<file path="config.mk">
export PLATFORM = ihp-sg13g2
export DESIGN_NAME = pcileech_tx_framer
export DESIGN_NICKNAME = d
export VERILOG_FILES = /design/src/rtl/pcileech_pkg.sv /design/src/rtl/pcileech_prio_arb4.sv /design/src/rtl/pcileech_tx_framer.sv
export SDC_FILE = /design/constraint.sdc
export NUM_CORES = 1
export LEC_CHECK = 0
export BUFFER_PORTS_ARGS = -buffer_cell sg13g2_buf_2
export CAP_MARGIN = 5
export CORE_MARGIN = 20
export CORE_UTILIZATION = 62
export CTS_BUF_LIST = sg13g2_buf_8
export CTS_CLUSTER_DIAMETER = 30
export DETAILED_ROUTE_END_ITERATION = 12
export GPL_TIMING_DRIVEN = 0
export PLACE_DENSITY_LB_ADDON = 0.2
export SETUP_SLACK_MARGIN = 0.3
export SYNTH_ARGS = -nofsm -noshare
export SYNTH_HDL_FRONTEND = slang
export SYNTH_SLANG_ARGS = --single-unit
export TNS_END_PERCENT = 30
</file>
<file path="constraint.sdc">
create_clock -name clk -period 3.7 [get_ports clk]
set_clock_uncertainty 0.15 [all_clocks]
set_input_delay 0.37 -clock clk [delete_from_list [all_inputs] [get_ports clk]]
set_output_delay 0.37 -clock clk [all_outputs]
set_load 0.01 [all_outputs]
</file>
<file path="src/rtl/pcileech_pkg.sv">
// Shared definitions for the FT601 TX framer: frame geometry, port IDs and tag dword layout.
// A frame is one tag dword followed by seven 32-bit data slots.
package pcileech_pkg;

   localparam int FRAME_SLOTS  = 7;
   localparam int SLOT_W       = 32;
   localparam int TAG_W        = 4;
   localparam int FILL_W       = 3;
   localparam int TAG_CNT_LSB  = 29;
   localparam int TAG_RSVD_BIT = 28;

   typedef enum logic [1:0] {
      PORT_TLP  = 2'd0,
      PORT_CFG  = 2'd1,
      PORT_LOOP = 2'd2,
      PORT_CMD  = 2'd3
   } port_id_e;

   function automatic logic [TAG_W-1:0] slot_tag(input port_id_e port, input logic [1:0] ctx);
      return {port, ctx};
   endfunction

endpackage

</file>
<file path="src/rtl/pcileech_prio_arb4.sv">
// Four-way fixed-priority arbiter: one-hot grant, request 0 wins, nothing granted when en=0.
module pcileech_prio_arb4 (
   input  logic       en,
   input  logic [3:0] req,
   output logic [3:0] grant
);

   always_comb begin
      grant = 4'b0000;
      if (en) begin
         if (req[0])      grant = 4'b0001;
         else if (req[1]) grant = 4'b0010;
         else if (req[2]) grant = 4'b0100;
         else if (req[3]) grant = 4'b1000;
      end
   end

endmodule

</file>
<file path="src/rtl/pcileech_tx_framer.sv">
// Drains four source FIFOs in strict priority and packs their words into 256-bit tagged frames.
// Frames are handed to a single output register when full or after an idle flush timeout.
import pcileech_pkg::*;

module pcileech_tx_framer #(
   parameter int PARAM_FLUSH_CYCLES = 16
) (
   input  logic         clk,
   input  logic         rst,
   output logic [255:0] dout,
   output logic         valid,
   input  logic         rd_en,
   input  logic [31:0]  p0_din,
   input  logic [1:0]   p0_ctx,
   input  logic         p0_wr_en,
   input  logic         p0_has_data,
   output logic         p0_req_data,
   input  logic [31:0]  p1_din,
   input  logic [1:0]   p1_ctx,
   input  logic         p1_wr_en,
   input  logic         p1_has_data,
   output logic         p1_req_data,
   input  logic [31:0]  p2_din,
   input  logic [1:0]   p2_ctx,
   input  logic         p2_wr_en,
   input  logic         p2_has_data,
   output logic         p2_req_data,
   input  logic [31:0]  p3_din,
   input  logic [1:0]   p3_ctx,
   input  logic         p3_wr_en,
   input  logic         p3_has_data,
   output logic         p3_req_data
);

   localparam logic [7:0] FLUSH_VAL = 8'(PARAM_FLUSH_CYCLES);

   logic [3:0]        has_data;
   logic [3:0]        wr_en;
   logic [3:0]        grant;
   logic [SLOT_W-1:0] din_arr [4];
   logic [1:0]        ctx_arr [4];

   logic [FILL_W-1:0] fill_reg;
   logic              pending_reg;
   logic [7:0]        idle_reg;
   logic [255:0]      dout_reg;
   logic              valid_reg;

   logic              land_any;
   logic [SLOT_W-1:0] land_data;
   logic [TAG_W-1:0]  land_tag;
   logic [FILL_W:0]   fill_after;
   logic              full_case;
   logic              flush_case;
   logic              grant_en;
   logic              grant_any;
   logic              out_free;
   logic              handoff;

   logic [SLOT_W*FRAME_SLOTS-1:0] frame_words;
   logic [TAG_W*FRAME_SLOTS-1:0]  frame_tags;
   logic [255:0]                  frame_next;

   assign has_data   = {p3_has_data, p2_has_data, p1_has_data, p0_has_data};
   assign wr_en      = {p3_wr_en, p2_wr_en, p1_wr_en, p0_wr_en};
   assign din_arr[0] = p0_din;
   assign din_arr[1] = p1_din;
   assign din_arr[2] = p2_din;
   assign din_arr[3] = p3_din;
   assign ctx_arr[0] = p0_ctx;
   assign ctx_arr[1] = p1_ctx;
   assign ctx_arr[2] = p2_ctx;
   assign ctx_arr[3] = p3_ctx;

   // The grant protocol keeps wr_en one-hot, so a plain scan selects the landing word.
   always_comb begin
      land_any  = 1'b0;
      land_data = '0;
      land_tag  = '0;
      for (int i = 0; i < 4; i++) begin
         if (wr_en[i]) begin
            land_any  = 1'b1;
            land_data = din_arr[i];
            land_tag  = slot_tag(port_id_e'(i), ctx_arr[i]);
         end
      end
   end

   assign fill_after = {1'b0, fill_reg} + {{FILL_W{1'b0}}, land_any};
   assign full_case  = (fill_after == (FILL_W+1)'(FRAME_SLOTS));
   assign grant_en   = !rst &&
                       (({1'b0, fill_reg} + {{FILL_W{1'b0}}, pending_reg}) < (FILL_W+1)'(FRAME_SLOTS));
   assign grant_any  = |grant;
   assign out_free   = !valid_reg || rd_en;
   assign flush_case = (fill_reg != '0) && !pending_reg && !grant_any && (idle_reg == FLUSH_VAL);
   assign handoff    = out_free && (full_case || flush_case);

   pcileech_prio_arb4 u_arb (
      .en    (grant_en),
      .req   (has_data),
      .grant (grant)
   );

   assign p0_req_data = grant[0];
   assign p1_req_data = grant[1];
   assign p2_req_data = grant[2];
   assign p3_req_data = grant[3];

   for (genvar gi = 0; gi < FRAME_SLOTS; gi++) begin : g_slot
      logic [SLOT_W-1:0] data_reg;
      logic [TAG_W-1:0]  tag_reg;
      logic              land_here;

      assign land_here = land_any && (fill_reg == FILL_W'(gi));
      // A word completing the frame is merged straight into the outgoing frame.
      assign frame_words[SLOT_W*gi +: SLOT_W] = (full_case && land_here) ? land_data : data_reg;
      assign frame_tags[TAG_W*gi +: TAG_W]    = (full_case && land_here) ? land_tag : tag_reg;

      always_ff @(posedge clk) begin
         if (rst) begin
            data_reg <= '0;
            tag_reg  <= '0;
         end else if (handoff) begin
            if (gi == 0 && land_any && !full_case) begin
               data_reg <= land_data;
               tag_reg  <= land_tag;
            end else begin
               data_reg <= '0;
               tag_reg  <= '0;
            end
         end else if (land_here) begin
            data_reg <= land_data;
            tag_reg  <= land_tag;
         end
      end
   end

   always_comb begin
      frame_next = '0;
      frame_next[TAG_CNT_LSB +: FILL_W] = full_case ? FILL_W'(FRAME_SLOTS) : fill_reg;
      frame_next[TAG_RSVD_BIT]          = 1'b0;
      frame_next[TAG_W*FRAME_SLOTS-1:0] = frame_tags;
      frame_next[255:SLOT_W]            = frame_words;
   end

   always_ff @(posedge clk) begin
      if (rst) begin
         fill_reg    <= '0;
         pending_reg <= 1'b0;
         idle_reg    <= '0;
         dout_reg    <= '0;
         valid_reg   <= 1'b0;
      end else begin
         pending_reg <= grant_any;

         if (handoff)
            fill_reg <= (land_any && !full_case) ? FILL_W'(1) : '0;
         else
            fill_reg <= fill_after[FILL_W-1:0];

         if (grant_any || land_any || handoff)
            idle_reg <= '0;
         else if (fill_reg != '0 && idle_reg < FLUSH_VAL)
            idle_reg <= idle_reg + 8'd1;

         if (handoff) begin
            dout_reg  <= frame_next;
            valid_reg <= 1'b1;
         end else if (rd_en) begin
            valid_reg <= 1'b0;
         end
      end
   end

   assign dout  = dout_reg;
   assign valid = valid_reg;

endmodule

</file>
<file path="ihp-sg13g2_excerpts/config.mk">
# Excerpt of ihp-sg13g2/config.mk
# A value set with ?= is a default, which the design's own settings replace.
export DONT_USE_CELLS += \
sg13g2_lgcp_1 \
sg13g2_sighold \
sg13g2_slgcp_1 \
sg13g2_dfrbp_2
export IO_PLACER_V ?= Metal2
export IO_PLACER_H ?= Metal3
export MIN_ROUTING_LAYER    ?= Metal2
export MAX_ROUTING_LAYER    ?= Metal5
</file>
<file path="ihp-sg13g2_excerpts/tech.lef">
# Excerpt of ihp-sg13g2/lef/sg13g2_tech.lef
LAYER Metal2
  TYPE ROUTING ;
  DIRECTION VERTICAL ;
  PITCH 0.48 ;
  WIDTH 0.20 ;
END Metal2
LAYER Metal3
  TYPE ROUTING ;
  DIRECTION HORIZONTAL ;
  PITCH 0.42 ;
  WIDTH 0.20 ;
END Metal3
LAYER Metal4
  TYPE ROUTING ;
  DIRECTION VERTICAL ;
  PITCH 0.48 ;
  WIDTH 0.20 ;
END Metal4
LAYER Metal5
  TYPE ROUTING ;
  DIRECTION HORIZONTAL ;
  PITCH 0.42 ;
  WIDTH 0.20 ;
END Metal5
# Excerpt of ihp-sg13g2/lef/sg13g2_stdcell.lef
SITE CoreSite
  CLASS CORE ;
  SIZE 0.48 BY 3.78 ;
END CoreSite
</file>
<file path="ihp-sg13g2_excerpts/setRC.tcl">
# Excerpt of ihp-sg13g2/setRC.tcl
# Resistance in kohm and capacitance in pF, per um of wire. Final timing uses extracted values instead.
set_layer_rc -layer Metal2 -resistance 2.53519E-03 -capacitance 1.69121E-04
set_layer_rc -layer Metal3 -resistance 1.54329E-03 -capacitance 1.82832E-04
set_layer_rc -layer Metal4 -resistance 6.31424E-04 -capacitance 1.66454E-04
set_layer_rc -layer Metal5 -resistance 6.84051E-04 -capacitance 8.57431E-05
set_wire_rc -signal -resistance 2.07259E-03 -capacitance 1.73072E-04
set_wire_rc -clock -resistance 2.48603E-03 -capacitance 1.44812E-04
</file>
<file path="ihp-sg13g2_excerpts/cells.lib">
/* An excerpt, not the whole library; the values are those that the flow read. Cells: for some kinds
   of gate, the type with the most instances after synthesis of run 1. Some cells of the worst setup
   path after layout of run 1 are included. Delay tables are given for some arcs of that path, cut
   to the rows and columns near its slews and loads. Of an arc's conditions, only those that set its
   delay on the path are kept. Other cells, attributes and tables are omitted. */
/* ihp-sg13g2/lib/sg13g2_stdcell_typ_1p20V_25C.lib */
library (sg13g2_stdcell_typ_1p20V_25C) {
  delay_model : table_lookup;
  capacitive_load_unit (1,pf);
  leakage_power_unit : "1pW";
  time_unit : "1ns";
  voltage_unit : "1V";
  nom_temperature : 25;
  nom_voltage : 1.2;
  operating_conditions (sg13g2_stdcell_typ_1p20V_25C) {
    process : 1;
    temperature : 25;
    voltage : 1.2;
  }
  lu_table_template (TIMING_DELAY_7x7ds1) {
    variable_1 : input_net_transition;
    variable_2 : total_output_net_capacitance;
  }
  cell (sg13g2_a21oi_1) {
    area : 9.072;
    cell_leakage_power : 114.477;
    pin (Y) {
      direction : "output";
      function : "!((A1*A2)+B1)";
    }
    pin (A1) {
      direction : "input";
      capacitance : 0.00301392;
    }
    pin (A2) {
      direction : "input";
      capacitance : 0.00304949;
    }
    pin (B1) {
      direction : "input";
      capacitance : 0.00287829;
    }
  }
  cell (sg13g2_a221oi_1) {
    area : 14.5152;
    pin (Y) {
      direction : "output";
      function : "!((A1*A2)+(B1*B2)+C1)";
      timing () {
        related_pin : "A1";
        timing_sense : negative_unate;
        timing_type : combinational;
        when : "(A2 * !B1 * !B2 * !C1)";
        cell_fall (TIMING_DELAY_7x7ds1) {
          index_1 ("0.0186, 0.0966");
          index_2 ("0.001, 0.0234");
          values ( \
            "0.0513112, 0.151401", \
            "0.0874307, 0.193523" \
          );
        }
      }
    }
    pin (A1) {
      direction : "input";
      capacitance : 0.00296655;
    }
    pin (A2) {
      direction : "input";
      capacitance : 0.00300247;
    }
    pin (B1) {
      direction : "input";
      capacitance : 0.00292453;
    }
    pin (B2) {
      direction : "input";
      capacitance : 0.00302059;
    }
    pin (C1) {
      direction : "input";
      capacitance : 0.0028559;
    }
  }
  cell (sg13g2_and2_1) {
    area : 9.072;
    pin (X) {
      direction : "output";
      function : "(A*B)";
      timing () {
        related_pin : "A";
        timing_sense : positive_unate;
        timing_type : combinational;
        cell_rise (TIMING_DELAY_7x7ds1) {
          index_1 ("0.0966, 0.174");
          index_2 ("0.001, 0.0234");
          values ( \
            "0.0984872, 0.168245", \
            "0.119611, 0.190195" \
          );
        }
      }
    }
    pin (A) {
      direction : "input";
      capacitance : 0.00254256;
    }
    pin (B) {
      direction : "input";
      capacitance : 0.00253612;
    }
  }
  cell (sg13g2_buf_4) {
    area : 14.5152;
    pin (X) {
      direction : "output";
      function : "A";
      timing () {
        related_pin : "A";
        timing_sense : positive_unate;
        timing_type : combinational;
        cell_rise (TIMING_DELAY_7x7ds1) {
          index_1 ("0.0186, 0.0966");
          index_2 ("0.001, 0.0936, 0.156");
          values ( \
            "0.0708627, 0.146472, 0.190494", \
            "0.112562, 0.189354, 0.233147" \
          );
        }
      }
    }
    pin (A) {
      direction : "input";
      capacitance : 0.00370215;
    }
  }
  cell (sg13g2_dfrbpq_1) {
    area : 48.9888;
    cell_leakage_power : 510.516;
    pin (Q) {
      direction : "output";
      function : "IQ";
      timing () {
        related_pin : "CLK";
        timing_sense : non_unate;
        timing_type : rising_edge;
        cell_rise (TIMING_DELAY_7x7ds1) {
          index_1 ("0.0186, 0.0966");
          index_2 ("0.001, 0.0234");
          values ( \
            "0.156312, 0.221556", \
            "0.193883, 0.259702" \
          );
        }
      }
    }
    pin (CLK) {
      direction : "input";
      capacitance : 0.00276968;
    }
    pin (D) {
      direction : "input";
      capacitance : 0.00141962;
    }
    pin (RESET_B) {
      direction : "input";
      capacitance : 0.00508666;
    }
    ff (IQ,IQN) {
      clear : "RESET_B'";
      clocked_on : "CLK";
      next_state : "D";
    }
  }
  cell (sg13g2_nand3_1) {
    area : 9.072;
    cell_leakage_power : 87.1848;
    pin (Y) {
      direction : "output";
      function : "!(A*B*C)";
      timing () {
        related_pin : "C";
        timing_sense : negative_unate;
        timing_type : combinational;
        cell_rise (TIMING_DELAY_7x7ds1) {
          index_1 ("0.0966, 0.174");
          index_2 ("0.001, 0.0234");
          values ( \
            "0.0617536, 0.139592", \
            "0.0792797, 0.175198" \
          );
        }
      }
    }
    pin (A) {
      direction : "input";
      capacitance : 0.00287977;
    }
    pin (B) {
      direction : "input";
      capacitance : 0.00300949;
    }
    pin (C) {
      direction : "input";
      capacitance : 0.00297917;
    }
  }
  cell (sg13g2_nor2_1) {
    area : 7.2576;
    cell_leakage_power : 82.9235;
    pin (Y) {
      direction : "output";
      function : "!(A+B)";
    }
    pin (A) {
      direction : "input";
      capacitance : 0.00304068;
    }
    pin (B) {
      direction : "input";
      capacitance : 0.00291906;
    }
  }
  cell (sg13g2_o21ai_1) {
    area : 9.072;
    cell_leakage_power : 126.64;
    pin (Y) {
      direction : "output";
      function : "!((A1+A2)*B1)";
    }
    pin (A1) {
      direction : "input";
      capacitance : 0.00337155;
    }
    pin (A2) {
      direction : "input";
      capacitance : 0.0033406;
    }
    pin (B1) {
      direction : "input";
      capacitance : 0.00320963;
    }
  }
  cell (sg13g2_or3_1) {
    area : 12.7008;
    pin (X) {
      direction : "output";
      function : "(A+B+C)";
      timing () {
        related_pin : "B";
        timing_sense : positive_unate;
        timing_type : combinational;
        cell_fall (TIMING_DELAY_7x7ds1) {
          index_1 ("0.0186, 0.0966, 0.174");
          index_2 ("0.001, 0.0234");
          values ( \
            "0.128107, 0.203094", \
            "0.156272, 0.231527", \
            "0.177169, 0.254006" \
          );
        }
      }
    }
    pin (A) {
      direction : "input";
      capacitance : 0.00259423;
    }
    pin (B) {
      direction : "input";
      capacitance : 0.00252763;
    }
    pin (C) {
      direction : "input";
      capacitance : 0.00240308;
    }
  }
}
</file>
# The excerpt's cells in the synthesized netlist of run 1
# cell_type count area_um2
set synth_cell_usage {}
lappend synth_cell_usage {dfrbpq_1 520 25474.2}
lappend synth_cell_usage {nor2_1 404 2932.1}
lappend synth_cell_usage {a21oi_1 301 2730.7}
lappend synth_cell_usage {o21ai_1 290 2630.9}
lappend synth_cell_usage {nand3_1 226 2050.3}
lappend synth_cell_usage {a221oi_1 36 522.5}
lappend synth_cell_usage {buf_4 25 362.9}
lappend synth_cell_usage {and2_1 5 45.4}
lappend synth_cell_usage {or3_1 2 25.4}
lappend synth_cell_usage {{types not in the excerpt (24)} 784 7885.3}
lappend synth_cell_usage {total 2593 44659.5}

# Worst setup path after layout of run 1, arc by arc
# With extracted wires. A load is pins plus wire; the timer also models wire resistance, so a delay can differ from the table's value at that load.
dict set report layout_launch {
  kind {register to register}
  launch_clock_arrival_ns 0.3983
}
# cell_type arc edge_in_out wire_delay_in_ns input_slew_ns output_load_pF arc_delay_ns
set layout_path_arcs {}
lappend layout_path_arcs {dfrbpq_1 {CLK -> Q} {rise -> rise} 0.0000 0.0233 0.0049 0.1699}
lappend layout_path_arcs {buf_4 {A -> X} {rise -> rise} 0.0000 0.0310 0.0187 0.0919}
lappend layout_path_arcs {buf_1 {A -> X} {rise -> rise} 0.0002 0.0354 0.0357 0.1567}
lappend layout_path_arcs {and2_1 {A -> X} {rise -> rise} 0.0002 0.1506 0.0085 0.1368}
lappend layout_path_arcs {buf_2 {A -> X} {rise -> rise} 0.0001 0.0497 0.0335 0.1204}
lappend layout_path_arcs {a221oi_1 {A1 -> Y} {rise -> fall} 0.0015 0.0779 0.0132 0.1356}
lappend layout_path_arcs {buf_2 {A -> X} {fall -> fall} 0.0004 0.1222 0.0186 0.1296}
lappend layout_path_arcs {or3_1 {B -> X} {fall -> fall} 0.0002 0.0430 0.0044 0.1482}
lappend layout_path_arcs {buf_2 {A -> X} {fall -> fall} 0.0000 0.0401 0.0138 0.0882}
lappend layout_path_arcs {buf_1 {A -> X} {fall -> fall} 0.0001 0.0337 0.0522 0.1782}
lappend layout_path_arcs {nand3_1 {C -> Y} {fall -> rise} 0.0013 0.1658 0.0045 0.0922}
lappend layout_path_arcs {buf_2 {A -> X} {rise -> rise} 0.0000 0.0673 0.0276 0.1205}
lappend layout_path_arcs {buf_8 {A -> X} {rise -> rise} 0.0004 0.0665 0.0379 0.0934}
lappend layout_path_arcs {buf_1 {A -> X} {rise -> rise} 0.0003 0.0330 0.0940 0.3174}
lappend layout_path_arcs {buf_8 {A -> X} {rise -> rise} 0.0006 0.3848 0.0248 0.1730}
lappend layout_path_arcs {buf_1 {A -> X} {rise -> rise} 0.0010 0.0418 0.0958 0.3232}
lappend layout_path_arcs {buf_16 {A -> X} {rise -> rise} 0.0080 0.3928 0.0166 0.1670}
lappend layout_path_arcs {buf_1 {A -> X} {rise -> rise} 0.0001 0.0358 0.0479 0.1900}
lappend layout_path_arcs {nor2_1 {A -> Y} {rise -> fall} 0.0021 0.1999 0.0048 0.0862}
dict set report layout_path_end {
  arrival_time_ns 3.3334
  required_ns 3.8331
  setup_slack_ns 0.4997
}

==> out/results.tsv, run 1 <==
metric	value	unit
status	complete, but fails checks	
failed_checks	fanout limit	
leakagePower	1190	nW
start_util	63.0	%
cap_violations	0	
finalHoldWorstSlack	0.122	ns
layout-drive-gt1-share	19.2	%
gr-usage-all-layers	17.2	%
ant_nets	0	
via_per_inst	6.16	
worstPathRequired	3.83	ns
hold_class	flip-flop to flip-flop	
arrival	3.33	ns
cts.sinks	520	
cts_tree	done	
wire_per_inst	32.0	um
tapCellCount	0	
clk_latency	0.41	ns
syn_area	44700	um2
totalPowerFinal	14.9	mW
dr.first_iter.drc_count	2113	
die_area	95100	um2
final-seq-area	25500	um2
crit_path_start_kind	flip-flop	
tightest_slew	0.742	ns
post-route-drc-count	0	
instances_no_fill	4031	
largest_reg_flops	255	
die_w	308	um
hold_viol_final	0	
synth_top_area_share	57.0	%
synthTopCellsByArea	dfrbpq_1 57%, nor2_1 6.6%, a21oi_1 6.1%	
root_buffer	buf_8	
nFillCells	2549	
avgSynthCellArea	17.2	um2
crit_path_end_kind	flip-flop	
wl_metal2	63600	um
vdd_drop_max	5.33	mV
wl_metal3	53300	um
min_delay_path_depth	2	
final-setup-viol-count	0	
dp.cells	3759	
routed_wl	129000	um
ys_seq_elements	520	
ys.flop_type	dfrbpq_1	
yosysMostFrequentCell	dfrbpq_1	
fanout_violations	1	
grt_pass1_vias	23955	
vias	24835	
clockBufferDepth	4	
drv_slew	0	
rows	70	
synthCells	2593	
ctsResizeCount	0	
top_layer_used	Metal5	
period_share	86.5	%
diodes	0	
dp_hpwl	95300	um
tns	0	ns
cts_setup_buffers	0	
drt_pre_antenna_iters	5	
grt_pass1_wl	186000	um
synth_common_cells	520 x dfrbpq_1, 404 x nor2_1, 301 x a21oi_1	
yosysSeqAreaShare	57.0	%
maxSlewHeadroom	70.4	%
postCtsHoldBufs	0	
globalRouteOverflowTotal	0	
gp_congestion	0.617	
ys_types	33	
crit_type	flip-flop to flip-flop	
cts_buffers	181	
grt_antenna_before_repair	0	
io_pins	408	
multi_input_area	15400	um2
power_density	253	nW/um2
rsz0062_at_grt	no	
clkTransAtPathRegs	0.03	ns
timing.fmax	0.312	GHz
fin_nets	4092	
htreeDepth	5	
reg2regPathDepth	18	
io_buffers	401	
wl_metal4	11700	um
worstPathMaxFanout	8	
grt_max_degree	17	
ys.warnings.count	1	
finalCriticalPeriod	3.20	ns
core-area	70900	um2
area_growth	32.2	%
die_y	308	um
yosys.area.top_type	dfrbpq_1	
-- worst max-delay path: stages (launching register included) --
cell,delay [ns]
dfrbpq_1,0.17
buf_4,0.09
buf_1,0.16
and2_1,0.14
buf_2,0.12
a221oi_1,0.14
buf_2,0.13
or3_1,0.15
buf_2,0.09
buf_1,0.18
nand3_1,0.09
buf_2,0.12
buf_8,0.09
buf_1,0.32
buf_8,0.17
buf_1,0.32
buf_16,0.17
buf_1,0.19
nor2_1,0.09
-- where the power goes --
| group | switching, mW | internal (mW) |
|---|---|---|
| clock network | 2.09 | 4.03 |
| registers | 0.0756 | 7.86 |
| logic | 0.588 | 0.290 |
-- cell type report --
type / count / area share (%)
timing repair buffer: 650 / 9.22
clock buffer: 199 / 7.95
clock inverter: 70 / 0.839
tie: 521 / 6.40
inverter: 43 / 0.396
multi-input combinational: 1713 / 26.0
buffer: 315 / 6.02
sequential: 520 / 43.1
-- cell usage in the layout (no fill, tap or decap), types with 25 or more instances in the layout --
cell / count
dfrbpq_1: 520
tiehi: 520
buf_2: 458
buf_1: 435
nor2_1: 404
a21oi_1: 301
o21ai_1: 290
buf_8: 236
nand3_1: 226
nor3_1: 184
inv_1: 70
nand4_1: 69
nand2_1: 57
nor2b_1: 42
a221oi_1: 36
a21o_1: 35
nand3b_1: 34
inv_2: 33
buf_4: 25
-- per-layer routing --
metal	up-vias	global-route usage [%]
Metal3	1362	25.2
Metal4	24	2.53
Metal1	11694	-
Metal5	-	0.0290
Metal2	11755	43.3
-- cells by family after synthesis --
| family | synth area share [%] |
|---|---|
| other | 0.0325 |
| xor gates and xnor gates | 0.195 |
| muxes | 0.0813 |
| and+or+nand+nor | 19.9 |
| buffers and inverters | 8.49 |
| DFF | 57.0 |
| AOI/OAI and AO/OA | 14.2 |
-- path summary, 6_finish.rpt --
path / to / from / slack, ns
min reg2reg: idle_reg[6] / idle_reg[6] / 0.12
max: g_slot[6].data_reg[30] / fill_reg[1] / 0.50
min: idle_reg[6] / idle_reg[6] / 0.12
max reg2reg: g_slot[6].data_reg[30] / fill_reg[1] / 0.50
-- per-stage QoR --
step / util [%] / worst slack, ns / instance area [um2]
2_1_floorplan: - / 1.93 / 48400
3_3_place_gp: 73.5 / 1.46 / 52100
3_5_place_dp: 76.0 / 0.391 / 53800
4_1_cts: 83.3 / 0.465 / 59000
5_1_grt: 83.3 / 0.300 / 59100
6_report: 83.3 / 0.500 / 59100
No activity file was read; power rests on OpenSTA's default activity.
==> inputs of run 2 (changes only) <==
--- a/config.mk
+++ b/config.mk
@@ -8,7 +8,7 @@
 export BUFFER_PORTS_ARGS = -buffer_cell sg13g2_buf_2
 export CAP_MARGIN = 5
 export CORE_MARGIN = 20
-export CORE_UTILIZATION = 62
+export CORE_UTILIZATION = 30
 export CTS_BUF_LIST = sg13g2_buf_8
 export CTS_CLUSTER_DIAMETER = 30
 export DETAILED_ROUTE_END_ITERATION = 12
==> run 2 against run 1 <==
Net effect: the flow still finishes with violations (fanout limit); total power increased by 8.8%; clock power grew 21%; sequential share of layout area decreased by 1.0 points; first-iteration DRC count shrank 48%; maximum frequency up 2.1%; largest cell class unchanged; worst hold slack worse by 0.026 ns; register-to-register slack better by 0.06 ns.
==> out/results.tsv, run 2 (same netlist as run 1, synthesis figures left out) <==
metric	value	unit	change
status	complete, but fails checks		
failed_checks	fanout limit		
drt_pre_antenna_iters	5		unchanged
drv_slew	0		unchanged
die_area	181000	um2	+91%
cts_buffers	226		+25%
crit_path_start_kind	flip-flop		
rsz0062_at_grt	no		
arrival	3.30	ns	-0.03 ns
r2r_start	fill_reg[1]		
ant_nets	0		unchanged
rrSetupSlack	0.56	ns	+0.06 ns
worstPathMaxFanout	8		unchanged
io_pins	408		unchanged
via_per_inst	5.52		-10%
path_common_cell	buf_2		
grt_antenna_before_repair	0		unchanged
reg2regPathDepth	18		unchanged
intPower	13.2	mW	+8.5%
totalPowerFinal	16.3	mW	+8.8%
root_buffer	buf_8		
fanout_violations	1		unchanged
tns	0	ns	unchanged
clockPowerShare	45.6	%	+4.6 points
wire_per_inst	35.5	um	+11%
cts_setup_buffers	0		unchanged
die_y	426	um	+38%
fin_nets	4137		+1.1%
path_delay_family	buffers and inverters		
htreeDepth	5		unchanged
min_from	rst		
clk_latency	0.45	ns	+0.04 ns
vdd_drop_max	5.25	mV	-1.5%
worstSetupPathDepth	18		unchanged
hold_viol_final	0		unchanged
grt_pass1_wl	204000	um	+9.3%
diodes	0		unchanged
seqPwrFrac	48.8	%	-4.3 points
area_growth	35.5	%	
final-setup-viol-count	0		unchanged
holdPathEnd	pending_reg		
grt_pass1_vias	23763		-0.80%
tapCellCount	0		unchanged
final_cell_mix	520 x dfrbpq_1, 520 x tiehi, 459 x buf_2		
leakagePower	5740	nW	+380%
worstPathRequired	3.86	ns	+0.03 ns
slowest_delay	0.29	ns	-0.03 ns
io_buffers	401		unchanged
cap_violations	0		unchanged
period_share	84.7	%	-1.8 points
maxSlewHeadroom	69.5	%	-0.89 points
vias	22774		-8.3%
dp_hpwl	110000	um	+16%
post-route-drc-count	0		unchanged
power_density	269	nW/um2	+6.2%
crit_type	flip-flop to flip-flop		
clkTransAtPathRegs	0.02	ns	about the same
worstPathCellList	buf_4 -> buf_1 -> and2_1 -> buf_2 -> a221oi_1 -> buf_2 -> or3_1 -> buf_2 -> buf_1 -> nand3_1 -> buf_2 -> buf_8 -> buf_2 -> buf_8 -> buf_1 -> buf_16 -> buf_1 -> nor2_1		
routed_wl	147000	um	+14%
hold_class	primary input to flip-flop		
die_w	426	um	+38%
cp_num_buf_inv	13		unchanged
gp_congestion	0.565		-8.3%
cts_tree	done		
cp_slowest_cell	a221oi_1		
min_delay_path_depth	3		+1
rows	101		+44%
start_util	30.3	%	-33 points
r2r-end	g_slot[6].data_reg[22]		
layout-drive-gt1-share	20.2	%	+1.0 points
switching_share	18.7	%	+0.24 points
tightest_slew	0.764	ns	+0.0224 ns
crit_path_end_kind	flip-flop		
finalCriticalPeriod	3.14	ns	-0.0648 ns
p_comb_share	5.5	%	-0.4 points
grt_max_degree	17		unchanged
switchingPower	3.04	mW	+10%
core-area	147000	um2	+110%
cts.sinks	520		unchanged
dr.first_iter.drc_count	1107		-48%
globalRouteOverflowTotal	0		unchanged
largest_reg_flops	255		unchanged
gr-usage-all-layers	10.3	%	-6.9 points
timing.fmax	0.319	GHz	+2.1%
clockBufferDepth	4		unchanged
run 2: cell count changes in the layout (fill, tap and decap cells not counted), sizes merged:
cell | before | now
inv | 113 | 159
buf | 1164 | 1215
run 2: routing by layer:
layer	vias to the layer above	wire length (um)	GRT usage, %
Metal1	11873	-	-
Metal2	10525	73700	23.7
Metal3	374	69100	17.7
Metal4	2	3800	0.492
Metal5	-	14	0
run 2: cell type report:
type | instances | area (um2)
clock inverters | 116 | 731
plain buffers | 315 | 3560
inverters | 43 | 234
repair buffers | 650 | 5450
tie cells | 521 | 3780
flip-flops and latches | 520 | 25500
multi-input cells | 1713 | 15400
clock buffers | 250 | 5900
fillers | 9266 | 86700
run 2: repair_timing:
action,CTS,global route
hold buffers,0,0
endpoints found under the setup margin,0,16
resized for setup,0,1
run 2: power groups by stage:
stage,logic [mW],clock network (mW),registers [mW]
6_report,0.898,7.42,7.94
5_1_grt,1.01,7.78,7.95
4_1_cts,0.903,7.43,7.94
3_5_place_dp,0.899,0,8.00
3_3_place_gp,0.837,0,8.00
2_1_floorplan,0.490,0,7.97
run 2: tightest hold or removal path, delay by kind of cell:
kind | cells | cell delay, ns
AOI/OAI and AO/OA | 1 | 0.09
buffers and inverters | 2 | 0.19
run 2: worst max-delay path by stage:
stage	from	to	slack (ns)
2_1_floorplan	p2_wr_en	dout[156]	1.93
3_3_place_gp	p1_wr_en	dout[241]	1.19
3_5_place_dp	p0_wr_en	g_slot[6].data_reg[26]	0.05
4_1_cts	fill_reg[1]	g_slot[6].data_reg[22]	0.33
5_1_grt	fill_reg[2]	g_slot[6].data_reg[22]	0.34
6_report	fill_reg[1]	g_slot[6].data_reg[22]	0.56
run 2: stage by stage:
stage	hold WS, ns	setup WS [ns]	util [%]	std cells	cell area [um2]
after global placement	0.111	1.19	35.4	3513	52100
after CTS	0.0319	0.330	41.1	4126	60500
after floorplan	0.100	1.93	-	3112	48400
final	0.0961	0.565	41.1	4128	60500
after global routing	0.0364	0.342	41.1	4128	60500
after detailed placement	0.113	0.0524	36.6	3760	53900
==> inputs of run 3 (changes only) <==
==> constraint.sdc (replaced) <==
create_clock -name clk -period 3.2 [get_ports clk]
set_clock_uncertainty 0.15 [all_clocks]
set_input_delay 0.32 -clock clk [delete_from_list [all_inputs] [get_ports clk]]
set_output_delay 0.32 -clock clk [all_outputs]
set_load 0.01 [all_outputs]
==> run 3 against run 2 <==
Net effect: the run still ends with fanout limit unresolved; count of clock-buffer cells in the layout did not move; clock power rose by 16%; utilization rose by 0.054 points; critical path type unchanged; setup slack got worse by 0.085 ns; global-route usage barely moved.
==> out/results.tsv, run 3 (same netlist as run 1, synthesis figures left out) <==
metric	value	unit	change
wl_metal4	3690	um	-2.9%
totalPowerFinal	18.8	mW	+16%
tns	0	ns	unchanged
top_usage_layer	Metal2		
final_cell_mix	520 x dfrbpq_1, 520 x tiehi, 461 x buf_2		
grt_antenna_before_repair	0		unchanged
use_metal2	23.6	%	about the same
die_w	426	um	unchanged
dp.cells	3760		unchanged
clockBufferDepth	4		unchanged
maxSlewHeadroom	71.0	%	+1.5 points
gr-usage-all-layers	10.3	%	about the same
die_area	181000	um2	unchanged
vdd_drop_max	6.08	mV	+16%
clk_latency	0.45	ns	about the same
reg2regPathDepth	18		unchanged
layout-drive-gt1-share	20.3	%	+0.097 points
rsz0062_at_grt	yes		
crit_path_start_kind	flip-flop		
finalHoldWorstSlack	0.120	ns	+0.0243 ns
design_area	60600	um2	+0.13%
hold_class	flip-flop to flip-flop		
area_growth	35.7	%	
cts_buffers	226		unchanged
root_buffer	buf_8		
ant_nets	0		unchanged
cts_tree	done		
tapCellCount	0		unchanged
cts.sinks	520		unchanged
die_y	426	um	unchanged
period_share	85.0	%	+0.28 points
rows	101		unchanged
status	complete, but fails checks		
leakagePower	5730	nW	about the same
use_metal4	0.492	%	unchanged
tightest_slew	0.727	ns	-0.0377 ns
start_util	30.3	%	unchanged
final-setup-viol-count	0		unchanged
grt_pass1_wl	204000	um	about the same
fin_util	41.2	%	+0.054 points
failed_checks	fanout limit		
drv_slew	0		unchanged
dp_hpwl	110000	um	unchanged
via_per_inst	5.50		-0.26%
metal3_usage	17.7	%	about the same
fanout_violations	1		unchanged
worstPathRequired	3.36	ns	-0.50 ns
timing.fmax	0.368	GHz	+15%
placed_area	53900	um2	unchanged
grt_max_degree	17		unchanged
dr.first_iter.drc_count	1132		+2.3%
vias	22742		-0.14%
finalCriticalPeriod	2.72	ns	-0.415 ns
arrival	2.88	ns	-0.42 ns
instances_no_fill	4133		+0.12%
io_pins	408		unchanged
routed_wl	147000	um	about the same
hold_viol_final	0		unchanged
clkTransAtPathRegs	0.02	ns	about the same
io_buffers	401		unchanged
gp_congestion	0.565		unchanged
grt_pass1_vias	23773		+0.042%
fin_nets	4142		+0.12%
largest_reg_flops	255		unchanged
core-area	147000	um2	unchanged
htreeDepth	5		unchanged
fin_ws	0.479	ns	-0.0852 ns
diodes	0		unchanged
crit_path_end_kind	flip-flop		
min_delay_path_depth	2		-1
wl_metal3	69100	um	about the same
drt_pre_antenna_iters	4		-1
post-route-drc-count	0		unchanged
cap_violations	0		unchanged
power_density	310	nW/um2	+15%
place_ws	-0.398	ns	-0.450 ns
globalRouteOverflowTotal	0		unchanged
worstPathMaxFanout	8		unchanged
wl_metal2	73800	um	+0.21%
crit_type	flip-flop to flip-flop		
wire_per_inst	35.5	um	about the same
## run 3: cell types whose count changed in the layout (fill, tap and decap cells not counted), sizes merged
cell | previous run | this run
buf | 1215 | 1219
dlygate4sd3 | 0 | 1
## run 3: path summary, 6_finish.rpt
path                             to         from  slack [ns]
min                     idle_reg[5]  idle_reg[5]        0.12
min reg2reg             idle_reg[5]  idle_reg[5]        0.12
max          g_slot[6].data_reg[22]  fill_reg[1]        0.48
max reg2reg  g_slot[6].data_reg[22]  fill_reg[1]        0.48
## run 3: worst max-delay path, stage by stage (launching register included)
cell      delay (ns)
dfrbpq_1        0.16
buf_4           0.07
buf_1           0.14
and2_1          0.10
buf_2           0.11
a221oi_1        0.29
buf_2           0.18
or3_1           0.09
buf_2           0.09
buf_2           0.14
nand3_1         0.10
buf_2           0.12
buf_8           0.09
buf_4           0.15
buf_8           0.11
buf_4           0.13
buf_16          0.10
buf_1           0.15
nor2_1          0.09
## run 3: area by class of cell
| type | count | area [um2] |
|---|---|---|
| clock inverter | 116 | 731 |
| buffer | 315 | 3560 |
| sequential | 520 | 25500 |
| fill | 9267 | 86600 |
| multi-input combinational | 1713 | 15400 |
| clock buffer | 250 | 5900 |
| inverter | 43 | 234 |
| timing repair buffer | 655 | 5530 |
| tie | 521 | 3780 |
## run 3: power by group
part / internal, mW / switching, mW / total (mW)
Combinational: 0.337 / 0.702 / 1.04
Sequential: 9.10 / 0.0816 / 9.18
Clock: 5.85 / 2.73 / 8.58
## run 3: repair_timing
action,in CTS,in global routing
cloned,0,0
gates resized for setup,4,3
setup buffers,0,4
hold buffers,1,0
setup endpoints to repair,70,136
endpoints found under the hold margin,1,0
pin swaps,1,2
## run 3: per-layer routing
layer / up-vias / part of all wire [%]
Metal4: 2 / 2.5
Metal3: 376 / 47
Metal1: 11871 / -
Metal5: - / 0.012
Metal2: 10493 / 50
